==> config.mk <==
export PLATFORM = ihp-sg13g2
export DESIGN_NAME = pin_mux_seq
export DESIGN_NICKNAME = d
export VERILOG_FILES = /design/src/rtl/pin_mux_seq.sv
export SDC_FILE = /design/constraint.sdc
export NUM_CORES = 1
export LEC_CHECK = 0
export BUFFER_PORTS_ARGS = -buffer_cell sg13g2_buf_2
export CORE_UTILIZATION = 30
export CTS_BUF_LIST = sg13g2_buf_8
export DETAILED_ROUTE_END_ITERATION = 8
export PLACE_DENSITY = 0.55
export SLEW_MARGIN = 20
export SYNTH_ARGS = -nofsm -noshare
export SYNTH_HDL_FRONTEND = slang
export SYNTH_SLANG_ARGS = --single-unit
==> constraint.sdc <==
create_clock -name clk -period 3.4 [get_ports clk]
set_input_delay 0.17 -clock clk [delete_from_list [all_inputs] [get_ports clk]]
set_output_delay 0.17 -clock clk [all_outputs]
set_load 0.03 [all_outputs]
==> src/rtl/pin_mux_seq.sv <==
// Registered N-channel pin multiplexer with handshaked, blanked channel switching.
// Optional multi-hot request rejection: define PIN_MUX_SEL_CHECK_EN.
module pin_mux_seq #(
  parameter int CHANNELS = 3,
  parameter int IN_W     = 19,
  parameter int OUT_W    = 8,
  parameter int GAP      = 4
) (
  input  logic                      clk,
  input  logic                      rst_n,
  input  logic [CHANNELS-1:0]       sel_req,
  input  logic                      sel_valid,
  output logic                      sel_ready,
  input  logic [CHANNELS*IN_W-1:0]  ch_in,
  input  logic [CHANNELS*OUT_W-1:0] ch_out,
  output logic [IN_W-1:0]           bus_in,
  output logic [OUT_W-1:0]          bus_out,
  output logic [CHANNELS-1:0]       active,
  output logic                      sel_err
);

  localparam logic [1:0] ST_IDLE   = 2'd0;
  localparam logic [1:0] ST_ACTIVE = 2'd1;
  localparam logic [1:0] ST_BLANK  = 2'd2;

  localparam logic [7:0]          CNT_LOAD = 8'(GAP - 1);
  localparam logic [CHANNELS-1:0] ONE      = CHANNELS'(1);

  logic [1:0]          state_q, state_d;
  logic [CHANNELS-1:0] active_q, active_d;
  logic [CHANNELS-1:0] pending_q, pending_d;
  logic [7:0]          cnt_q, cnt_d;
  logic                err_q, err_d;
  logic [IN_W-1:0]     bus_in_q, bus_in_d;
  logic [OUT_W-1:0]    bus_out_q, bus_out_d;

  logic                accept;
  logic                reject;
  logic [CHANNELS-1:0] req_eff;

  assign sel_ready = (state_q != ST_BLANK);
  assign accept    = sel_valid && sel_ready;

`ifdef PIN_MUX_SEL_CHECK_EN
  assign req_eff = sel_req;
  assign reject  = accept && ((sel_req & (sel_req - ONE)) != '0);
`else
  // Multi-hot requests collapse to their lowest set bit.
  assign req_eff = sel_req & (~sel_req + ONE);
  assign reject  = 1'b0;
`endif

  always_comb begin
    state_d   = state_q;
    active_d  = active_q;
    pending_d = pending_q;
    cnt_d     = cnt_q;
    err_d     = reject;
    case (state_q)
      ST_BLANK: begin
        if (cnt_q == 8'd0) begin
          active_d = pending_q;
          state_d  = (pending_q != '0) ? ST_ACTIVE : ST_IDLE;
        end else begin
          cnt_d = cnt_q - 8'd1;
        end
      end
      default: begin
        if (accept && !reject && (req_eff != active_q)) begin
          state_d   = ST_BLANK;
          pending_d = req_eff;
          active_d  = '0;
          cnt_d     = CNT_LOAD;
        end
      end
    endcase
  end

  // Route from the next-cycle selection so the bus never lags the active flags.
  always_comb begin
    bus_in_d  = '0;
    bus_out_d = '0;
    for (int i = 0; i < CHANNELS; i++) begin
      bus_in_d  = bus_in_d  | (ch_in[i*IN_W +: IN_W]   & {IN_W{active_d[i]}});
      bus_out_d = bus_out_d | (ch_out[i*OUT_W +: OUT_W] & {OUT_W{active_d[i]}});
    end
  end

  always_ff @(posedge clk or negedge rst_n) begin
    if (!rst_n) begin
      state_q   <= ST_IDLE;
      active_q  <= '0;
      pending_q <= '0;
      cnt_q     <= 8'd0;
      err_q     <= 1'b0;
      bus_in_q  <= '0;
      bus_out_q <= '0;
    end else begin
      state_q   <= state_d;
      active_q  <= active_d;
      pending_q <= pending_d;
      cnt_q     <= cnt_d;
      err_q     <= err_d;
      bus_in_q  <= bus_in_d;
      bus_out_q <= bus_out_d;
    end
  end

  assign bus_in  = bus_in_q;
  assign bus_out = bus_out_q;
  assign active  = active_q;
  assign sel_err = err_q;

endmodule

## After elaboration in Yosys (flattened, before gate mapping)

Index checks and enable logic that the tools add are counted.

| operators by class | value |
|---|---|
| add/sub/neg operators | 2 |
| $mul | 0 |
| divide/modulo/power cells | 0 |
| magnitude comparators | 0 |
| equality and inequality tests | 5 |
| shifts and indexed selects | 0 |
| muxes and demuxes | 10 |
| bitwise logic cells | 13 |
| reductions and logical operators | 8 |

Operators with widths:

| operator | number |
|---|---|
| 19-bit AND | 3 |
| 19-bit bitwise OR | 2 |
| 8-bit AND | 3 |
| 8-bit two-way mux | 3 |
| 8-bit bitwise OR | 2 |
| 3-bit two-way mux | 3 |
| 8-bit logical NOT | 1 |
| 8-bit by 1-bit subtractor with 8-bit output (second input constant) | 1 |
| 2-bit two-way mux | 3 |
| 2-bit != test (second input constant) | 3 |
| 2-bit AND reduction | 3 |
| 3-bit by 1-bit adder with 3-bit output (second input constant) | 1 |
| 3-bit AND | 1 |
| 3-bit != test | 1 |
| 3-bit inverter | 1 |
| 3-bit nonzero test | 1 |
| 2-bit equality test (second input constant) | 1 |
| 1-bit logical AND | 2 |
| 2-bit nonzero test | 1 |
| 1-bit two-way mux | 1 |
| 1-bit inverter | 1 |

| word-level totals | value |
|---|---|
| flip-flop bits (word level) | 43 |
| latch bits | 0 |
| bits in writable memories | 0 |
| ROM bits | 0 |
| logic and storage cells | 44 |
| memories kept | 0 |

## Longest topological paths before layout

Gate-level depths: netlist (run 1).

| depth | value |
|---|---|
| depth after elaboration | 10 |
| mapped depth | 7 |

## Worst setup path before layout (run 1)

Ideal clock, no wire load.

| timing path | value |
|---|---|
| path kind | reg-to-reg |
| from | reg active_q[2], in the netlist active[2] |
| to | reg bus_in_q[16], in the netlist bus_in[16] |
| setup time | 0.130 ns |
| arrival time | 1.030 ns |
| required time | 3.270 ns |
| setup slack | 2.241 ns |
| cell stages (with the launch flop) | 8 |
| path buffers | 2 |
| cell sequence | dfrbpq_1 > xnor2_1 > a221oi_1 > buf_2 > buf_4 > nor4_1 > a221oi_1 > nand3_1 |

| between the ends | value |
|---|---|
| word-level cells in the longest chain between the ends | 7 |
| elaborated cells on any way between the ends | 10 |

Ends and longest elaborated chain:

| item | RTL line | source |
|---|---|---|
| start, declared | 30 | `logic [CHANNELS-1:0] active_q, active_d;` |
| start signal, assigned | 100 | `active_q <= active_d;` |
| 3-bit != test | 69 | `if (accept && !reject && (req_eff != active_q)) begin` |
| 1-bit logical AND | 69 |  |
| 3-bit two-way mux | 69 |  |
| 3-bit two-way mux * | 59 | `case (state_q)` |
| 19-bit AND | 84 | `bus_in_d = bus_in_d \| (ch_in[i*IN_W +: IN_W] & {IN_W{active_d[i]}});` |
| 19-bit bitwise OR | 84 |  |
| 19-bit bitwise OR * | 84 |  |
| via bus_in_d[16] | 34 | `logic [IN_W-1:0] bus_in_q, bus_in_d;` |
| end signal, assigned | 104 | `bus_in_q <= bus_in_d;` |
| end, declared | 34 |  |

Mark *: on every way through the listed nets, which the timed path passes. The rest lies on a longest branch.
A chain may end at the register's enable or synchronous reset.

## Worst setup path after layout (run 1)

| timing path | value |
|---|---|
| from | reg active_q[0], in the netlist active[0] |
| to | reg bus_in_q[11], in the netlist bus_in[11] |

The elaborated chain is that of the path after synthesis.

==> qor.yml, run 1 <==
run_status:
  status: "completed"
yosys:
  yosysSeqAreaShare: 0.390
  synthDistinctLibCells: 31
  synthesis.nets: 456
  syn_area_per_cell_um2: 14.7
  yosysWarnings: 1
  ys_ff_latch: 43
  synth_xor_xnor_area_share: 0.00269
  synthSimpleGateAreaFrac: 0.293
  syn_area_um2: 5410
  synth_comb_area_leader: "simple AND/OR/NAND/NOR gates"
  synthMuxAreaShare: 0.0101
  synthCells: 369
  synth_compound_area_frac: 0.169
sta:
  setup_ws_ns: 1.50
  fin_crit_sh: 0.558
  finClkSkew_ns: 0.00361
  fin_tns_setup_ns: 0
  relSlewSlack: 0.858
  hold_viol_final: 0
  final_max_slew_viol_count: 0
  rsz0062_at_grt: "no"
  tightest_slew_ns: 0.357
  drv_fanout: 0
  max_freq_mhz: 527
  period_minus_slack_ns: 1.90
  setup_violations: 0
clock_tree:
  clock_path_buffers: 2
  cts_tree: "built"
  cts_setup_buffers: 0
  cts_max_level: 3
  cts.sink_count: 43
  clkTransAtPathRegs_ns: 0.03
  cts_buffers: 9
  cts_hold_buffers: 0
  cts_resized: 0
  clock_latency_ns: 0.17
  cts-root-buf: "buf_8"
pwr:
  vdd_ir_drop_max_uv: 2770
  p_leak_nw: 722
  finalPower_mw: 2.21
  power_density_nw_per_um2: 335
global_route:
  gr-total-overflow: 0
  grt_pass1_vias: 3302
  track_usage: 0.0707
  grt_max_degree: 9
  grt_pass1_wl_mm: 22.7
  antenna_found_initial: 0
drt:
  drt-total-wl_mm: 15.0
  drt-initial-drc-count: 250
  drt.antenna.violating_nets: 0
  dr.pass1.iters: 4
  vias_per_cell: 6.26
  vias: 3249
  drc: 0
  post_drt_wl_per_cell_um: 29.0
floorplanning:
  num_tap_cells: 0
  die_area_um2: 28600
  io-pin-count: 119
  dieWidth_um: 169
  die_h_um: 169
  core_area_um2: 17700
  start_util: 0.305
  num_rows: 35
layout:
  layout-drive-gt1-share: 0.254
  layout_commonest_cell: "buf_2"
  area_delta_synth_final_pct: 21.6
  final_cell_mix: "buf_2 (117), nand3_1 (57), buf_1 (56)"
  nets: 603
  diodes: 0
  fin_area_um2: 6580
worst_hold_path:
  hp-class: "in2async"
placed_design:
  place_area_um2: 6340
  dp_slack_ns: 1.52
  place_congestion: 0.570
  port_buffers: 117
  detailed_place_hpwl_mm: 12.3
critical_path:
  critPathRequiredTime_ns: 3.45
  worstSetupPathType: "reg2reg"
  worst-path-max-fanout: 8
  start_kind: "register"
  end_kind: "register"
  cp_data_arrival_time_ns: 1.95
job:
  drv_cap: 0
-- flip-flops by register name (all words and copies together) (netlist names) --
| name | flops |
|---|---|
| active | 3 |
| bus_in | 19 |
| bus_out | 8 |
| cnt_q | 8 |
| pending_q | 3 |
| state_q | 2 |
-- cells by family after synthesis --
| logic type | count (synthesis) |
|---|---|
| multiplexers | 3 |
| XOR/XNOR | 1 |
| other | 1 |
| buffers and inverters | 71 |
| flip-flops | 43 |
| AO/OA/AOI/OAI | 76 |
| AND/OR/NAND/NOR | 174 |
-- layer usage --
layer	track usage	wire length, um	vias to the layer above	part of all wire
Metal1	-	-	1681	-
Metal2	0.180	8030	1488	0.53
Metal3	0.109	6650	80	0.44
Metal4	0.000955	355	0	0.024
Metal5	0	0	-	0
-- Yosys cell counts --
cell      instances  area (um^2)
a21o_1            5         63.5
buf_2             5         45.4
nor3_1            4         36.3
nand2b_1          4         36.3
buf_8            10          236
nor3_2            1         16.3
a221oi_1         29          421
nand2_1          32          232
a22oi_1          28          304
nor4_2            2         43.5
or4_2             1         16.3
nand3b_1          1         12.7
o21ai_1          14          127
or2_1             3         27.2
nor4_1           28          305
nand3_1          57          517
buf_4             3         43.5
xnor2_1           1         14.5
nor2_1           30          218
tielo             1         7.26
dfrbpq_1         43         2110
buf_16            2         90.7
nand2b_2          1         14.5
buf_1            17          123
or4_1             1         14.5
and2_1            1         9.07
or3_2             1         14.5
mux2_1            3         54.4
and3_1            2         25.4
inv_1            34          185
nor2b_1           5         45.4
-- layout make-up --
class / count / area, um^2
flip-flops and latches: 43 / 2110
clock inverters: 5 / 27.2
tie cells: 1 / 7.26
inverters: 34 / 185
fillers: 1181 / 11100
repair buffers: 173 / 1470
multi-input cells: 254 / 2570
clock buffers: 9 / 212
-- through the flow --
| stage | std cells | utilization | hold slack (ns) |
|---|---|---|---|
| finish | 519 | 0.371 | 0.165 |
| global route | 519 | 0.371 | 0.149 |
| CTS | 519 | 0.371 | 0.152 |
| detailed placement | 505 | 0.358 | 0.287 |
| global placement | 505 | 0.358 | 0.277 |
| floorplan | 369 | - | 0.264 |
-- final timing paths --
path | from | end | slack [ns] | depth (start not counted)
setup / recovery | active[0] | bus_in[11] | 1.50 | 10
hold / removal | rst_n | bus_in[14] | 0.17 | 1
setup reg to reg | active[0] | bus_in[11] | 1.50 | 10
hold reg to reg | cnt_q[5] | cnt_q[5] | 0.29 | 2
max in group asynchronous | rst_n | cnt_q[0] | 2.47 | 4
min in group clk | ch_out[10] | bus_out[2] | 0.21 | 3
-- report_power, final --
group          internal, mW  switching [mW]  total [mW]
Sequential            0.904          0.0568       0.960
Clock                 0.199           0.140       0.339
Combinational         0.347           0.559       0.906
Total                  1.45           0.756        2.21
-- critical path, stage by stage (launching register included) --
cell and delay, ns:
dfrbpq_1 0.31, buf_1 0.21, nor2b_1 0.14, a22oi_1 0.07, o21ai_1 0.23, buf_1 0.20, buf_1 0.15, buf_1 0.17
buf_1 0.18, nand2_1 0.08, nand3_1 0.05
No activity file was read; power rests on OpenSTA's default activity.
==> run 2: changes to the inputs <==
==> constraint.sdc (replaced) <==
create_clock -name clk -period 1.8 [get_ports clk]
set_input_delay 0.09 -clock clk [delete_from_list [all_inputs] [get_ports clk]]
set_output_delay 0.09 -clock clk [all_outputs]
set_load 0.03 [all_outputs]
==> run 2 against run 1 <==
  * Worst setup slack worse by 1.2 ns
  * Register-to-register slack worse by 1.2 ns
  * Core utilization rose by 0.36 points
  * Power up 90%
==> qor.yml, run 2 (synthesis results as in run 1) <==
sta:
  setup_violations: 0
  final_max_slew_viol_count: 0
  holdWs_ns: 0.122
  fin_tns_setup_ns: 0
  drv_fanout: 0
  period_minus_slack_ns: 1.45
  relSlewSlack: 0.861
  tightest_slew_ns: 0.348
  hold_viol_final: 0
  fin_crit_sh: 0.808
  max_freq_mhz: 688
  finClkSkew_ns: 0.00211
  rsz0062_at_grt: "no"
global_route:
  gr-total-overflow: 0
  gr-usage-metal4: 0.000478
  metal3_usage: 0.109
  antenna_found_initial: 0
  track_usage: 0.0693
  grt_pass1_wl_mm: 22.3
  grt_busiest_layer: "Metal2"
  grt_pass1_vias: 3351
  grtUsagemetal2: 0.174
  grt_max_degree: 9
critical_path:
  crit_buf_inv: 2
  crit_chain: "or4_2 -> nor3_2 -> and3_1 -> buf_1 -> buf_1 -> a221oi_1 -> nand3_1"
  crit_path_max_incr_delay_ns: 0.28
  worstSetupPathType: "reg2reg"
  cpMostUsedCell: "buf_1"
  path_delay_family: "simple AND/OR/NAND/NOR gates"
  cp_data_arrival_time_ns: 1.51
  critPathRequiredTime_ns: 1.85
  worst-path-max-fanout: 6
  slowest_stage: "or4_2"
  worstSetupStartpoint: "cnt_q[0]"
  end_kind: "register"
  worstReg2RegStart: "cnt_q[0]"
  start_kind: "register"
layout:
  largest_register_ffs: 19
  finish.utilization: 0.375
  nets: 609
  area_delta_synth_final_pct: 22.8
  final_cell_mix: "buf_2 (119), buf_1 (59), nand3_1 (57)"
  diodes: 0
  layout-drive-gt1-share: 0.257
  layout_commonest_cell: "buf_2"
floorplanning:
  dieWidth_um: 169
  die_area_um2: 28600
  start_util: 0.305
  num_tap_cells: 0
  io-pin-count: 119
  core_area_um2: 17700
  num_rows: 35
  die_h_um: 169
pwr:
  vdd_ir_drop_max_uv: 5240
  power_density_nw_per_um2: 631
  finalPower_mw: 4.19
  p_leak_nw: 718
clock_tree:
  clock_path_buffers: 2
  cts_max_level: 3
  clock_latency_ns: 0.17
  cts-root-buf: "buf_8"
  cts.sink_count: 43
  cts_hold_buffers: 0
  cts_tree: "built"
  cts_setup_buffers: 0
  clkTransAtPathRegs_ns: 0.03
  cts_buffers: 9
  cts_resized: 0
drt:
  dr.pass1.iters: 4
  drt.antenna.violating_nets: 0
  drt-initial-drc-count: 249
  post_drt_wl_per_cell_um: 28.1
  vias: 3324
  vias_per_cell: 6.33
  drt-total-wl_mm: 14.7
  drc: 0
placed_design:
  detailed_place_hpwl_mm: 12.1
  place_congestion: 0.574
  port_buffers: 117
run_status:
  status: "completed"
job:
  drv_cap: 0
worst_hold_path:
  hp-start: "ch_in[19]"
  hp-class: "in2reg"
run 2: cell types whose count changed in the layout (fill, tap and decap cells not counted):
| cell | before | now |
|---|---|---|
| buf_1 | 56 | 59 |
| buf_8 | 9 | 10 |
| buf_2 | 117 | 119 |
run 2: through the flow:
stage	instances	setup WS [ns]	cell area, um^2
after floorplan	369	0.641	5410
after global placement	511	0.370	6400
after detailed placement	511	0.351	6400
after CTS	525	0.338	6640
after global routing	525	0.204	6640
final	525	0.346	6640
run 2: where the power goes:
part	internal, mW	switching [mW]
sequential	1.71	0.100
combinational	0.678	1.07
clock	0.376	0.258
total	2.76	1.42
run 2: layout make-up:
type | count | area [um^2]
repair buffers | 179 | 1530
clock inverters | 5 | 27.2
tie cells | 1 | 7.26
clock buffers | 9 | 212
flip-flops and latches | 43 | 2110
fillers | 1175 | 11100
inverters | 34 | 185
multi-input cells | 254 | 2570
run 2: worst reg2reg max path, delay by kind of cell, from the launching register on:
kind / cells / stage delay (ns)
simple gates: 4 / 0.71
buf+inv: 2 / 0.30
flops: 1 / 0.19
compound gates: 1 / 0.12
run 2: per-layer routing:
metal | up-vias | routed length (um)
Metal1 | 1691 | -
Metal2 | 1525 | 7640
Metal3 | 108 | 6680
Metal4 | 0 | 416
Metal5 | - | 0
run 2: path summary, 6_finish.rpt:
| check | to | cells after the start | slack (ns) |
|---|---|---|---|
| setup / recovery | bus_in[16] | 7 | 0.35 |
| hold / removal | bus_in[0] | 3 | 0.12 |
| hold reg to reg | cnt_q[5] | 2 | 0.29 |
| setup reg to reg | bus_in[16] | 7 | 0.35 |
| min in group asynchronous | bus_in[15] | 1 | 0.21 |
| max in group asynchronous | cnt_q[4] | 3 | 1.08 |
